===== src/rtl/fixed_point_div_pkg.sv =====
// Shared types and sizing helpers for the sequential sign-magnitude divider.
package fixed_point_div_pkg;

   typedef enum logic [1:0] {
      S_IDLE  = 2'd0,
      S_CALC  = 2'd1,
      S_ROUND = 2'd2,
      S_DONE  = 2'd3
   } state_e;

   // Quotient register width: N-1+Q result bits plus one guard bit.
   function automatic int calc_k(input int n, input int q);
      return n + q;
   endfunction

   // Width of the iteration counter that counts K restoring steps down to 1.
   function automatic int cnt_width(input int n, input int q);
      return $clog2(n + q + 1);
   endfunction

endpackage


===== src/rtl/fpd_round_sat.sv =====
// Guard-bit rounding, saturation and sign fix-up for the raw K-bit quotient.
module fpd_round_sat
   import fixed_point_div_pkg::*;
#(
   parameter int N = 32,
   parameter int Q = 3
) (
   input  logic [calc_k(N, Q)-1:0] quo_raw_i,
   input  logic                    round_en_i,
   input  logic                    sign_i,
   output logic [N-1:0]            quotient_o,
   output logic                    overflow_o
);

   localparam int K = calc_k(N, Q);

   logic [K-1:0]   mag_ext_s;
   logic [N-2:0]   mag_s;
   logic           sat_s;

   // Drop the guard bit, optionally add it back as a half-up round, then clamp.
   always_comb begin
      mag_ext_s = {1'b0, quo_raw_i[K-1:1]}
                + {{(K-1){1'b0}}, (round_en_i & quo_raw_i[0])};
      sat_s     = |mag_ext_s[K-1:N-1];
      if (sat_s) begin
         mag_s = {(N-1){1'b1}};
      end else begin
         mag_s = mag_ext_s[N-2:0];
      end
      overflow_o = sat_s;
      // A zero magnitude is always reported as positive zero.
      quotient_o = {(sign_i & (|mag_s)), mag_s};
   end

endmodule


===== src/rtl/fixed_point_divider_seq.sv =====
// Radix-2 restoring sign-magnitude fixed-point divider with valid/ready on
// both sides, optional round-half-up, saturation and divide-by-zero flag.
module fixed_point_divider_seq
   import fixed_point_div_pkg::*;
#(
   parameter int N = 32,
   parameter int Q = 3
) (
   input  logic         clk,
   input  logic         rst,
   input  logic         in_valid,
   output logic         in_ready,
   input  logic [N-1:0] dividend,
   input  logic [N-1:0] divisor,
   input  logic         round_en,
   output logic         out_valid,
   input  logic         out_ready,
   output logic [N-1:0] quotient,
   output logic         overflow,
   output logic         div_by_zero
);

   localparam int K  = calc_k(N, Q);
   localparam int CW = cnt_width(N, Q);

   state_e         state_q, state_d;
   logic [CW-1:0]  cnt_q, cnt_d;
   logic [N-2:0]   rem_q, rem_d;     // remainder always stays below the divisor
   logic [K-1:0]   num_q, num_d;
   logic [K-1:0]   quo_q, quo_d;
   logic [N-2:0]   dmag_q, dmag_d;
   logic           sign_q, sign_d;
   logic           rnd_q, rnd_d;
   logic [N-1:0]   quotient_q, quotient_d;
   logic           overflow_q, overflow_d;
   logic           dbz_q, dbz_d;

   logic [N-1:0]   rem_shift_s;
   logic [N:0]     sub_s;
   logic           ge_s;
   logic           unused_s;
   logic [N-1:0]   rs_quotient_s;
   logic           rs_overflow_s;

   // One restoring step: shift in the next numerator bit and trial-subtract.
   always_comb begin
      rem_shift_s = {rem_q, num_q[K-1]};
      sub_s       = {1'b0, rem_shift_s} - {2'b00, dmag_q};
      ge_s        = ~sub_s[N];
      // Bit N-1 of a successful difference is always zero (result < divisor).
      unused_s    = sub_s[N-1];
   end

   fpd_round_sat #(
      .N (N),
      .Q (Q)
   ) u_round_sat (
      .quo_raw_i  (quo_q),
      .round_en_i (rnd_q),
      .sign_i     (sign_q),
      .quotient_o (rs_quotient_s),
      .overflow_o (rs_overflow_s)
   );

   // Next-state and datapath control for IDLE -> CALC -> ROUND -> DONE.
   always_comb begin
      state_d    = state_q;
      cnt_d      = cnt_q;
      rem_d      = rem_q;
      num_d      = num_q;
      quo_d      = quo_q;
      dmag_d     = dmag_q;
      sign_d     = sign_q;
      rnd_d      = rnd_q;
      quotient_d = quotient_q;
      overflow_d = overflow_q;
      dbz_d      = dbz_q;
      case (state_q)
         S_IDLE: begin
            if (in_valid) begin
               dmag_d = divisor[N-2:0];
               num_d  = {dividend[N-2:0], {(Q+1){1'b0}}};
               rem_d  = {(N-1){1'b0}};
               quo_d  = {K{1'b0}};
               cnt_d  = CW'(K);
               sign_d = dividend[N-1] ^ divisor[N-1];
               rnd_d  = round_en;
               if (divisor[N-2:0] == {(N-1){1'b0}}) begin
                  // Divide by zero skips the iteration; a -0 dividend reads as +0.
                  quotient_d = {(dividend[N-1] & (|dividend[N-2:0])), {(N-1){1'b1}}};
                  overflow_d = 1'b0;
                  dbz_d      = 1'b1;
                  state_d    = S_DONE;
               end else begin
                  state_d    = S_CALC;
               end
            end else begin
               state_d = S_IDLE;
            end
         end
         S_CALC: begin
            rem_d = ge_s ? sub_s[N-2:0] : rem_shift_s[N-2:0];
            num_d = {num_q[K-2:0], 1'b0};
            quo_d = {quo_q[K-2:0], ge_s};
            cnt_d = cnt_q - CW'(1);
            if (cnt_q == CW'(1)) begin
               state_d = S_ROUND;
            end else begin
               state_d = S_CALC;
            end
         end
         S_ROUND: begin
            quotient_d = rs_quotient_s;
            overflow_d = rs_overflow_s;
            dbz_d      = 1'b0;
            state_d    = S_DONE;
         end
         S_DONE: begin
            if (out_ready) begin
               state_d = S_IDLE;
            end else begin
               state_d = S_DONE;
            end
         end
         default: begin
            state_d = S_IDLE;
         end
      endcase
   end

   // State, iteration and output registers with asynchronous reset.
   always_ff @(posedge clk or posedge rst) begin
      if (rst) begin
         state_q    <= S_IDLE;
         cnt_q      <= {CW{1'b0}};
         rem_q      <= {(N-1){1'b0}};
         num_q      <= {K{1'b0}};
         quo_q      <= {K{1'b0}};
         dmag_q     <= {(N-1){1'b0}};
         sign_q     <= 1'b0;
         rnd_q      <= 1'b0;
         quotient_q <= {N{1'b0}};
         overflow_q <= 1'b0;
         dbz_q      <= 1'b0;
      end else begin
         state_q    <= state_d;
         cnt_q      <= cnt_d;
         rem_q      <= rem_d;
         num_q      <= num_d;
         quo_q      <= quo_d;
         dmag_q     <= dmag_d;
         sign_q     <= sign_d;
         rnd_q      <= rnd_d;
         quotient_q <= quotient_d;
         overflow_q <= overflow_d;
         dbz_q      <= dbz_d;
      end
   end

   assign in_ready    = (state_q == S_IDLE);
   assign out_valid   = (state_q == S_DONE);
   assign quotient    = quotient_q;
   assign overflow    = overflow_q;
   assign div_by_zero = dbz_q;

endmodule


===== config.mk =====
export PLATFORM = ihp-sg13g2
export DESIGN_NAME = fixed_point_divider_seq
export DESIGN_NICKNAME = d
export VERILOG_FILES = /design/src/rtl/fixed_point_div_pkg.sv /design/src/rtl/fpd_round_sat.sv /design/src/rtl/fixed_point_divider_seq.sv
export SDC_FILE = /design/constraint.sdc
export NUM_CORES = 1
export LEC_CHECK = 0
export BUFFER_PORTS_ARGS = -buffer_cell sg13g2_buf_2
export CAP_MARGIN = 0
export CORE_ASPECT_RATIO = 0.9
export CORE_MARGIN = 24
export CORE_UTILIZATION = 40
export CTS_BUF_LIST = sg13g2_buf_8 sg13g2_buf_16
export DETAILED_ROUTE_END_ITERATION = 6
export PLACE_DENSITY = 0.59
export SLEW_MARGIN = 30
export SYNTH_ARGS = -nofsm -noshare
export SYNTH_HDL_FRONTEND = slang
export SYNTH_HIERARCHICAL = 1
export SYNTH_SLANG_ARGS = --single-unit

===== constraint.sdc =====
create_clock -name clk -period 5.2 [get_ports clk]
set_input_delay 0.26 -clock clk [delete_from_list [all_inputs] [get_ports clk]]
set_output_delay 0.26 -clock clk [all_outputs]
set_load 0.02 [all_outputs]

=== Word level (Yosys, flattened, before mapping) ===
Index checks and enable logic that the tools add are counted.

* Register bits: 176
* Latch bits: 0
* Bits in writable memories: 0
* Bits in read-only memories: 0
* Input bits: 69
* Word-level logic and storage cells: 59
* Memories kept: 0

* $add $sub $neg: 3
* Multiply operators: 0
* Div/mod/pow operators: 0
* $lt $le $gt $ge: 0
* Equality and inequality tests: 6
* Shift operators: 0
* Muxes and demuxes: 24
* Bitwise logic cells: 5
* Reduce and logical (&&, ||, !) cells: 10

{| class="wikitable"
|+ Operators with widths
! cell !! number
|-
| 35-bit case mux with 2 select lines || 2
|-
| 31-bit 2-to-1 mux || 3
|-
| 35-bit 2-to-1 mux || 2
|-
| 32-bit 2-to-1 mux || 2
|-
| 32-bit case mux with 2 select lines || 1
|-
| 31-bit case mux with 2 select lines || 1
|-
| 31-bit OR reduction || 2
|-
| 34-bit by 1-bit adder with 35-bit output || 1
|-
| 32-bit by 31-bit subtractor with 33-bit output || 1
|-
| 31-bit logical NOT || 1
|-
| 6-bit case mux with 2 select lines || 1
|-
| 2-bit 2-to-1 mux || 4
|-
| 2-bit case mux with 4 select lines || 1
|-
| 6-bit by 1-bit equality test with 1-bit output, second input constant || 1
|-
| 6-bit 2-to-1 mux || 1
|-
| 6-bit by 1-bit subtractor with 6-bit output, second input constant || 1
|-
| 2-bit equality test, second input constant || 2
|-
| 1-bit 2-to-1 mux || 4
|-
| 1-bit case mux with 2 select lines || 2
|-
| 2-bit AND reduction || 2
|-
| 2-bit nonzero test || 2
|-
| 4-bit OR reduction || 1
|-
| 1-bit AND || 3
|-
| 3-bit AND reduction || 1
|-
| other kinds (6) || 6
|}

=== Longest topological paths before layout ===
Gate-level depths: netlist (run 1).

* Word-level depth: 7
* Gate-level depth with buffers: 17
* Mapped depth without buffers: 13

=== Hierarchy ===
The synthesis (run 1) kept the hierarchy.

{| class="wikitable"
|+ By module, submodules not included
! module !! times used !! cells an instance !! area each (µm²) !! sequential area each (µm²)
|-
| fixed_point_divider_seq || 1 || 1,032 || 16,721.3 || 8,426.1
|-
| fpd_round_sat || 1 || 142 || 1,498.7 || 0.0
|}

=== Worst setup path before layout (run 1) ===
Ideal clock, no wire load.

* Path type: reg-to-reg
* From: register dmag_q[1]
* To: register rem_q[29]
* Arrival: 2,024 ps
* Required time: 5,074 ps
* Slack: 3,050 ps
* Cell stages (with the launch flop): 17
* Cells stage by stage: dfrbpq_1 -> nand2b_2 -> a21o_2 -> o21ai_1 -> nand4_1 -> a21o_2 -> nand4_1 -> nand2_2 -> a221oi_1 -> a221oi_1 -> buf_4 -> a21o_1 -> buf_4 -> buf_16 -> a22oi_1 -> xnor2_1 -> o21ai_1

* Word-level cells in the longest chain between the ends: 3

{| class="wikitable"
|+ Ends and longest elaborated chain
! element !! RTL line !! text
|-
| start, declared || fixed_point_divider_seq.sv:31 || <nowiki>logic [N-2:0] dmag_q, dmag_d;</nowiki>
|-
| start signal, assigned || fixed_point_divider_seq.sv:139 || <nowiki>dmag_q <= {(N-1){1'b0}};</nowiki>
|-
| start signal, assigned || fixed_point_divider_seq.sv:151 || <nowiki>dmag_q <= dmag_d;</nowiki>
|-
| 32-bit by 31-bit subtractor with 33-bit output || fixed_point_divider_seq.sv:48 || <nowiki>sub_s = {1'b0, rem_shift_s} - {2'b00, dmag_q};</nowiki>
|-
| 31-bit 2-to-1 mux || fixed_point_divider_seq.sv:102 || <nowiki>rem_d = ge_s ? sub_s[N-2:0] : rem_shift_s[N-2:0];</nowiki>
|-
| 31-bit case mux with 2 select lines || fixed_point_divider_seq.sv:78 || <nowiki>case (state_q)</nowiki>
|-
| end signal, assigned || fixed_point_divider_seq.sv:136 || <nowiki>rem_q <= {(N-1){1'b0}};</nowiki>
|-
| end signal, assigned || fixed_point_divider_seq.sv:148 || <nowiki>rem_q <= rem_d;</nowiki>
|-
| end, declared || fixed_point_divider_seq.sv:28 || <nowiki>logic [N-2:0] rem_q, rem_d;</nowiki>
|}

No other way between the ends.
A chain may end at the register's enable or synchronous reset.

=== Final worst setup path (run 1) ===
* From: register dmag_q[1]
* To: register rem_q[17]

Same word-level chain as after synthesis.

==> reports/results.tsv, run 1 <==
metric	value	unit
sequential area share after synthesis	0.462	
IO Count	105	
CTS tree	done	
dpl ws	2.45	ns
top_reg_cell synth	dfrbpq_1	
clock network fraction of total power	0.194	
wire length per cell after detailed routing	26.3	um
Final nets	1422	
Via density	6.41	
clk slew on worst S/H paths	0.03	ns
P_leak	1580	nW
Synthesis Warnings	4	
deepest clock path buffer count	3	
die height	250	um
Tightest Hold Check Type	input port to flop	
crit path time final	2.79	ns
Cell variety after synth	40	
Final WS setup	2.41	ns
Cells after Synth	1174	
highest clock rate	358	MHz
Final Cycle Share	0.537	
Util after Layout	0.469	
port buffer count	104	
vias in the first global route	9160	
Final setup viols	0	
DIE AREA	0.0684	sq mm
Synth Register Bits	172	
Root Buffer	buf_8	
fin cells	1363	
grt total ovfl	0	
pin count of the biggest net entering global routing	17	
sw frac	0.327	
P_sw	2.30	mW
worst slew pin tran	0.696	ns
Layout area overhead	13.5	%
drt first-iter violations	346	
crit path max fanout	7	
failing checks	max-fanout violations	
placed cell count	1302	
initial antenna violation count	0	
combinational share of power	0.375	
DRT Pass-1 Iters	4	
CTS sink count	172	
area post-placement	0.0191	sq mm
Worst Path Required	5.44	ns
most frequent cells in the layout	176 x o21ai_1, 172 x dfrbpq_1, 113 x inv_1	
# DRC	0	
final hold violations	0	
post-synth top area share	0.462	
cts hold-fix bufs	0	
# Max-Cap Violations	0	
Initial Util	0.413	
Worst VDD drop	3.92	mV
post-CTS setup buffer count	0	
sequential power share	0.432	
total global-route track usage	0.0695	
share of cells above drive strength 1	0.131	
Syn Nets	1243	
Well Taps	0	
pins over their fanout limit	1	
RSZ-0062 raised after global routing	no	
crit end category	flop	
H-tree depth	5	
global-route wire length before repair	57.3	mm
antenna-violating nets left	0	
leading post-synthesis cells by cell area	dfrbpq_1 46%, o21ai_1 8.8%, a22oi_1 6.0%	
pwr/cell area	340	mW/mm^2
# diodes	0	
final WL	35.9	mm
final slew viol count	0	
Setup TNS	0	ns
Syn Area/Cell	15.5	sq um
core area	0.0442	sq mm
post-synth top area cell	dfrbpq_1	
final RePlAce weighted congestion	0.529	
DR vias	8732	
detailed placement HPWL	27.4	mm
skew final	0.00694	ns
Max-Slew Margin vs Limit	0.722	
internal power	4.74	mW
Setup crit start kind	flop	
Netlist Area Pre-Place	0.0182	sq mm
total CTS buffers	49	
Setup CP Type	flop to flop	
Die Width	273	um
status	complete, but fails checks	
Crit path arrival time	3.03	ns
commonest non-fill, non-tap cell in the layout	o21ai_1	
num rows	52	
Design Area, Final	0.0207	sq mm
number of cells upsized or downsized after cts	0	
worst skew pair latency	0.37	ns
==> flip-flops by register name, summed over array words and instances (netlist names) <==
register and flops:
state_q 2, quotient 32, sign_q 1, overflow 1
rem_q 31, dmag_q 31, rnd_q 1, quo_q 35
div_by_zero 1, cnt_q 6, num_q 31
==> synth_stat cells (6+ instances only) <==
cell type    n
a21o_1      10
a21oi_1     36
a21oi_2      9
a221oi_1    11
a22oi_1    101
and2_1      14
buf_1       60
buf_2        9
buf_4        6
buf_8        7
dfrbpq_1   172
inv_1      101
mux2_1      27
nand2_1    107
nand2b_1    33
nand3_1     30
nand4_1     28
nor2_1      43
nor2b_1     28
nor3_1      20
nor4_1      25
o21ai_1    176
or2_1        7
xnor2_1     48
xor2_1      33
==> cell type report <==
class                      instances  area, sq um
fill                            2651        23500
sequential                       172         8430
multi-input combinational        817         8420
clock inverter                    12         65.3
inverter                         101          550
timing repair buffer             212         1730
clock buffer                      49         1500
==> critical path, stage by stage, from the launching register on <==
cell	delay (ns)
dfrbpq_1	0.19
nand2b_2	0.13
a21o_2	0.16
o21ai_1	0.14
nand4_1	0.30
a21o_2	0.22
nand4_1	0.07
nand2_2	0.08
a221oi_1	0.27
a221oi_1	0.28
a21o_1	0.27
buf_1	0.21
a21o_1	0.16
xor2_1	0.10
o21ai_1	0.08
==> metal layers <==
metal | global-route usage | vias to the layer above | wire length [um]
Metal4 | 0.000760 | 2 | 929
Metal2 | 0.158 | 3996 | 17400
Metal1 | - | 4601 | -
Metal3 | 0.123 | 133 | 17500
Metal5 | 0 | - | 7
==> path summary, 6_finish.rpt <==
kind                       depth (start not counted)    endpoint  slack, ns   startpoint
max                                               14   rem_q[17]       2.41    dmag_q[1]
min                                                3  dmag_q[18]       0.06  divisor[18]
max reg2reg                                       14   rem_q[17]       2.41    dmag_q[1]
min reg2reg                                        2   rem_q[30]       0.29    rem_q[30]
max in group asynchronous                          7   rem_q[15]       3.76          rst
min in group asynchronous                          2   num_q[24]       0.22          rst
==> power groups by stage <==
stage / clock [mW] / sequential (mW) / combinational (mW)
global placement: 0 / 3.05 / 2.62
floorplan: 0 / 2.99 / 2.19
detailed placement: 0 / 3.05 / 2.64
global route: 1.45 / 3.10 / 3.00
finish: 1.36 / 3.04 / 2.64
CTS: 1.38 / 3.04 / 2.66
==> through the flow <==
stage | total power [mW] | hold slack [ns]
CTS | 7.08 | 0.0244
finish | 7.04 | 0.0551
global placement | 5.67 | 0.283
floorplan | 5.18 | 0.262
detailed placement | 5.69 | 0.285
global route | 7.55 | 0.0209
==> cell families after synthesis <==
group	after synthesis	synth area share
AND/OR/NAND/NOR	364	0.180
multiplexers	27	0.0269
buffers and inverters	185	0.0757
flip-flops	172	0.462
AO/OA/AOI/OAI	345	0.190
XOR/XNOR	81	0.0645
No activity file was read; power rests on OpenSTA's default activity.
==> run 2: changes to the inputs <==
Clock period 5.2 ns to 2.9 ns, I/O delays scaled along.
==> reports/results.tsv, run 2 (same netlist as run 1, synthesis figures left out) <==
metric	value	unit
IO Count	105	
worst slew pin tran	0.654	ns
status	complete, but fails checks	
skew final	0.00635	ns
Biggest register	quo_q	
pwr/cell area	585	mW/mm^2
Sequential Area	0.00843	sq mm
crit path max fanout	8	
crit end category	flop	
Pwr Total	12.7	mW
DRT Pass-1 Iters	4	
RSZ-0062 raised after global routing	no	
final RePlAce weighted congestion	0.520	
P_leak	1540	nW
detailed placement HPWL	28.0	mm
Worst VDD drop	17.9	mV
core area	0.0442	sq mm
share of cells above drive strength 1	0.128	
Well Taps	0	
Max-Slew Margin vs Limit	0.739	
crit path time final	2.55	ns
Metal2 Routed Length	18.4	mm
Filler cells	2555	
final slew viol count	0	
die height	250	um
pin count of the biggest net entering global routing	17	
drt first-iter violations	434	
# diodes	0	
initial antenna violation count	0	
port buffer count	104	
Crit path arrival time	2.79	ns
Initial Util	0.413	
Hold Crit Start	dividend[12]	
highest clock rate	392	MHz
vias in the first global route	9255	
R2R cell count	14	
Final WS setup	0.348	ns
Layout area overhead	19.2	%
final WL	37.8	mm
Design Area, Final	0.0217	sq mm
post-CTS setup buffer count	0	
Tightest Hold Check Type	input port to flop	
setup slack, reg-to-reg	0.35	ns
Worst R2R Start	dmag_q[1]	
final hold violations	0	
worst reg2reg path endpoint	rem_q[4]	
DIE AREA	0.0684	sq mm
commonest non-fill, non-tap cell in the layout	o21ai_1	
# Max-Cap Violations	0	
Worst Path Required	3.14	ns
Die Width	273	um
Metal3 wire len	18.4	mm
DR WL Metal4	926	um
deepest clock path buffer count	3	
# DRC	0	
top layer in use	Metal5	
Setup CP Type	flop to flop	
failing checks	max-fanout violations	
Final Cycle Share	0.880	
max reg flops	35	
Setup crit start kind	flop	
Via density	6.27	
grt total ovfl	0	
num rows	52	
CTS sink count	172	
Root Buffer	buf_8	
antenna-violating nets left	0	
total global-route track usage	0.0735	
wire length per cell after detailed routing	26.5	um
worst skew pair latency	0.37	ns
area post-placement	0.0192	sq mm
global-route wire length before repair	60.1	mm
Hold EP	num_q[16]	
multi-input logic area	0.00842	sq mm
DR vias	8951	
pins over their fanout limit	1	
clk slew on worst S/H paths	0.03	ns
most frequent cells in the layout	176 x o21ai_1, 172 x dfrbpq_1, 112 x inv_1	
Util after Layout	0.492	
Final nets	1486	
Hold Path Stages	3	
Final setup viols	0	
total CTS buffers	49	
Setup TNS	0	ns
H-tree depth	5	
CTS tree	done	
dpl ws	0.350	ns
==> run 2: area by class of cell <==
| cell class | count | area share |
|---|---|---|
| multi-input cells | 817 | 0.388 |
| repair buffers | 276 | 0.127 |
| clock inverters | 12 | 0.00301 |
| inverters | 101 | 0.0254 |
| flip-flops and latches | 172 | 0.388 |
| clock buffers | 49 | 0.0692 |
==> run 2: timing repair <==
item / in CTS / in global routing
endpoints found under the setup margin: 0 / 0
resized for setup: 0 / 0
hold endpoints to repair: 61 / 0
hold buffers: 61 / 0
==> run 2: how the worst max path moves through the flow <==
stage / from / endpoint / slack [ns] / cells after the start
5_1_grt: rem_q[4] / rem_q[25] / 0.1 / 14
4_1_cts: dmag_q[1] / rem_q[4] / 0.31 / 14
6_report: dmag_q[1] / rem_q[4] / 0.35 / 14
3_3_place_gp: dmag_q[1] / rem_q[9] / 0.42 / 14
3_5_place_dp: dmag_q[1] / rem_q[4] / 0.35 / 14
2_1_floorplan: dmag_q[1] / rem_q[29] / 0.75 / 16
==> run 2: layer usage <==
metal	up-vias	global-route usage
Metal1	4720	-
Metal2	4072	0.167
Metal3	157	0.129
Metal4	2	0.00146
Metal5	-	0
==> run 2: stage by stage <==
stage / hold WS [ns] / cells
after floorplan: 0.241 / 1174
after global placement: 0.278 / 1305
after detailed placement: 0.284 / 1305
after CTS: 0.000307 / 1427
after global routing: 0.0126 / 1427
final: 0.0252 / 1427
==> run 2: report_power, final <==
| group | internal, mW | total [mW] | switching, mW |
|---|---|---|---|
| logic | 2.16 | 4.80 | 2.64 |
| registers | 4.75 | 5.46 | 0.707 |
| clock network | 1.65 | 2.45 | 0.801 |
==> run 2: critical path, stage by stage (launching register included) <==
cell and delay (ns):
dfrbpq_1 0.20, nand2b_2 0.13, a21o_2 0.16, o21ai_1 0.12
nand4_1 0.29, a21o_2 0.22, nand4_1 0.06, nand2_1 0.08
a221oi_1 0.19, a221oi_1 0.22, a21oi_2 0.25, buf_2 0.19
o21ai_1 0.10, xor2_1 0.11, o21ai_1 0.10
==> run 3: changes to the inputs <==
Settings changed: CELL_PAD_IN_SITES_DETAIL_PLACEMENT set to 1, CELL_PAD_IN_SITES_GLOBAL_PLACEMENT set to 1, GPL_TIMING_DRIVEN set to 0, PLACE_DENSITY 0.59 to 0.72.
==> reports/results.tsv, run 3 (same netlist as run 1, synthesis figures left out) <==
metric	value	unit
Root Buffer	buf_8	
crit path time final	2.64	ns
# DRC	0	
share of cells above drive strength 1	0.140	
grt total ovfl	0	
# Max-Cap Violations	0	
final RePlAce weighted congestion	0.523	
Die Width	273	um
initial antenna violation count	0	
pins over their fanout limit	1	
vias in the first global route	10300	
num rows	52	
global-route wire length before repair	72.1	mm
Biggest register	quo_q	
wire length per cell after detailed routing	30.9	um
WHS	0.0277	ns
clk slew on worst S/H paths	0.03	ns
antenna-violating nets left	0	
P_sw	4.53	mW
Final Cycle Share	0.911	
Setup crit start kind	flop	
placed cell count	1368	
final WL	46.2	mm
Setup CP Type	flop to flop	
crit end category	flop	
fin cells	1495	
worst slew pin tran	0.471	ns
clock network fraction of total power	0.183	
Util after Layout	0.508	
Layout area overhead	23.2	%
most frequent cells in the layout	176 x o21ai_1, 172 x dfrbpq_1, 151 x buf_1	
total CTS buffers	49	
drt first-iter violations	481	
DIE AREA	0.0684	sq mm
dpl ws	-0.354	ns
pin count of the biggest net entering global routing	17	
H-tree depth	5	
Final nets	1554	
# diodes	0	
CTS tree	done	
Setup TNS	0	ns
max reg flops	35	
sw frac	0.338	
Via density	6.37	
core area	0.0442	sq mm
detailed placement HPWL	35.0	mm
Initial Util	0.413	
Crit path arrival time	2.88	ns
worst skew pair latency	0.37	ns
die height	250	um
DR vias	9529	
Worst Path Required	3.14	ns
IO Count	105	
Max-Slew Margin vs Limit	0.812	
Final WS setup	0.259	ns
final hold violations	0	
Tightest Hold Check Type	input port to flop	
status	complete, but fails checks	
Final setup viols	0	
Well Taps	0	
port buffer count	104	
CTS sink count	172	
crit path max fanout	8	
combinational share of power	0.416	
total global-route track usage	0.0902	
failing checks	max-fanout violations	
internal power	8.89	mW
skew final	0.00562	ns
pwr/cell area	598	mW/mm^2
Worst VDD drop	9.64	mV
commonest non-fill, non-tap cell in the layout	o21ai_1	
sequential power share	0.401	
highest clock rate	379	MHz
P_leak	1370	nW
final slew viol count	0	
deepest clock path buffer count	3	
DRT Pass-1 Iters	5	
[run 3: what timing repair did]
item,in CTS,in global routing
resized for setup,2,6
pin swaps,2,5
endpoints found under the setup margin,12,16
hold buffers,58,2
endpoints found under the hold margin,59,2
setup buffers,3,3
[run 3: worst paths after layout]
path	from	to	slack (ns)	cells past startpoint
min	dividend[4]	num_q[8]	0.03	3
max	rem_q[18]	rem_q[5]	0.26	20
max in group asynchronous	rst	dmag_q[24]	1.74	7
min reg2reg	rem_q[30]	rem_q[30]	0.29	2
min in group asynchronous	rst	rem_q[28]	0.29	4
max reg2reg	rem_q[18]	rem_q[5]	0.26	20
[run 3: final cells by class]
type / count / area, sq um
buffer: 84 / 829
timing repair buffer: 260 / 2650
multi-input combinational: 817 / 8430
fill: 2974 / 21700
clock buffer: 49 / 1500
clock inverter: 12 / 65.3
sequential: 172 / 8430
inverter: 101 / 552
[run 3: critical path, stage by stage, from the launching register on]
cell and delay (ns):
dfrbpq_1 0.17, buf_1 0.08, buf_2 0.13, nor2b_1 0.15, a21oi_2 0.07, a21o_1 0.14, a21oi_1 0.09, o21ai_1 0.12
a21oi_1 0.14, nand2_1 0.11, a221oi_1 0.20, a221oi_1 0.12, buf_4 0.12, a21oi_2 0.09, buf_8 0.09, buf_4 0.13
buf_8 0.10, buf_4 0.13, o21ai_1 0.10, xor2_1 0.13, o21ai_1 0.09
[run 3: through the flow]
stage | power (mW) | instance area [sq um]
6_report | 13.4 | 22500
5_1_grt | 14.3 | 22500
4_1_cts | 13.4 | 22400
3_5_place_dp | 10.8 | 19800
3_3_place_gp | 10.5 | 19200
2_1_floorplan | 9.26 | 18200
[run 3: power by group through the flow]
| stage | combinational (mW) | sequential, mW | clock, mW |
|---|---|---|---|
| after global placement | 5.09 | 5.39 | 0 |
| after floorplan | 3.92 | 5.34 | 0 |
| after global routing | 6.21 | 5.48 | 2.59 |
| after CTS | 5.52 | 5.38 | 2.48 |
| final | 5.58 | 5.39 | 2.46 |
| after detailed placement | 5.40 | 5.40 | 0 |
[run 3: layer usage]
metal	vias to the layer above	track usage	wire [um]
Metal1	4864	-	-
Metal2	4560	0.214	24100
Metal3	105	0.152	21700
Metal4	0	0.000570	457
Metal5	-	0	0
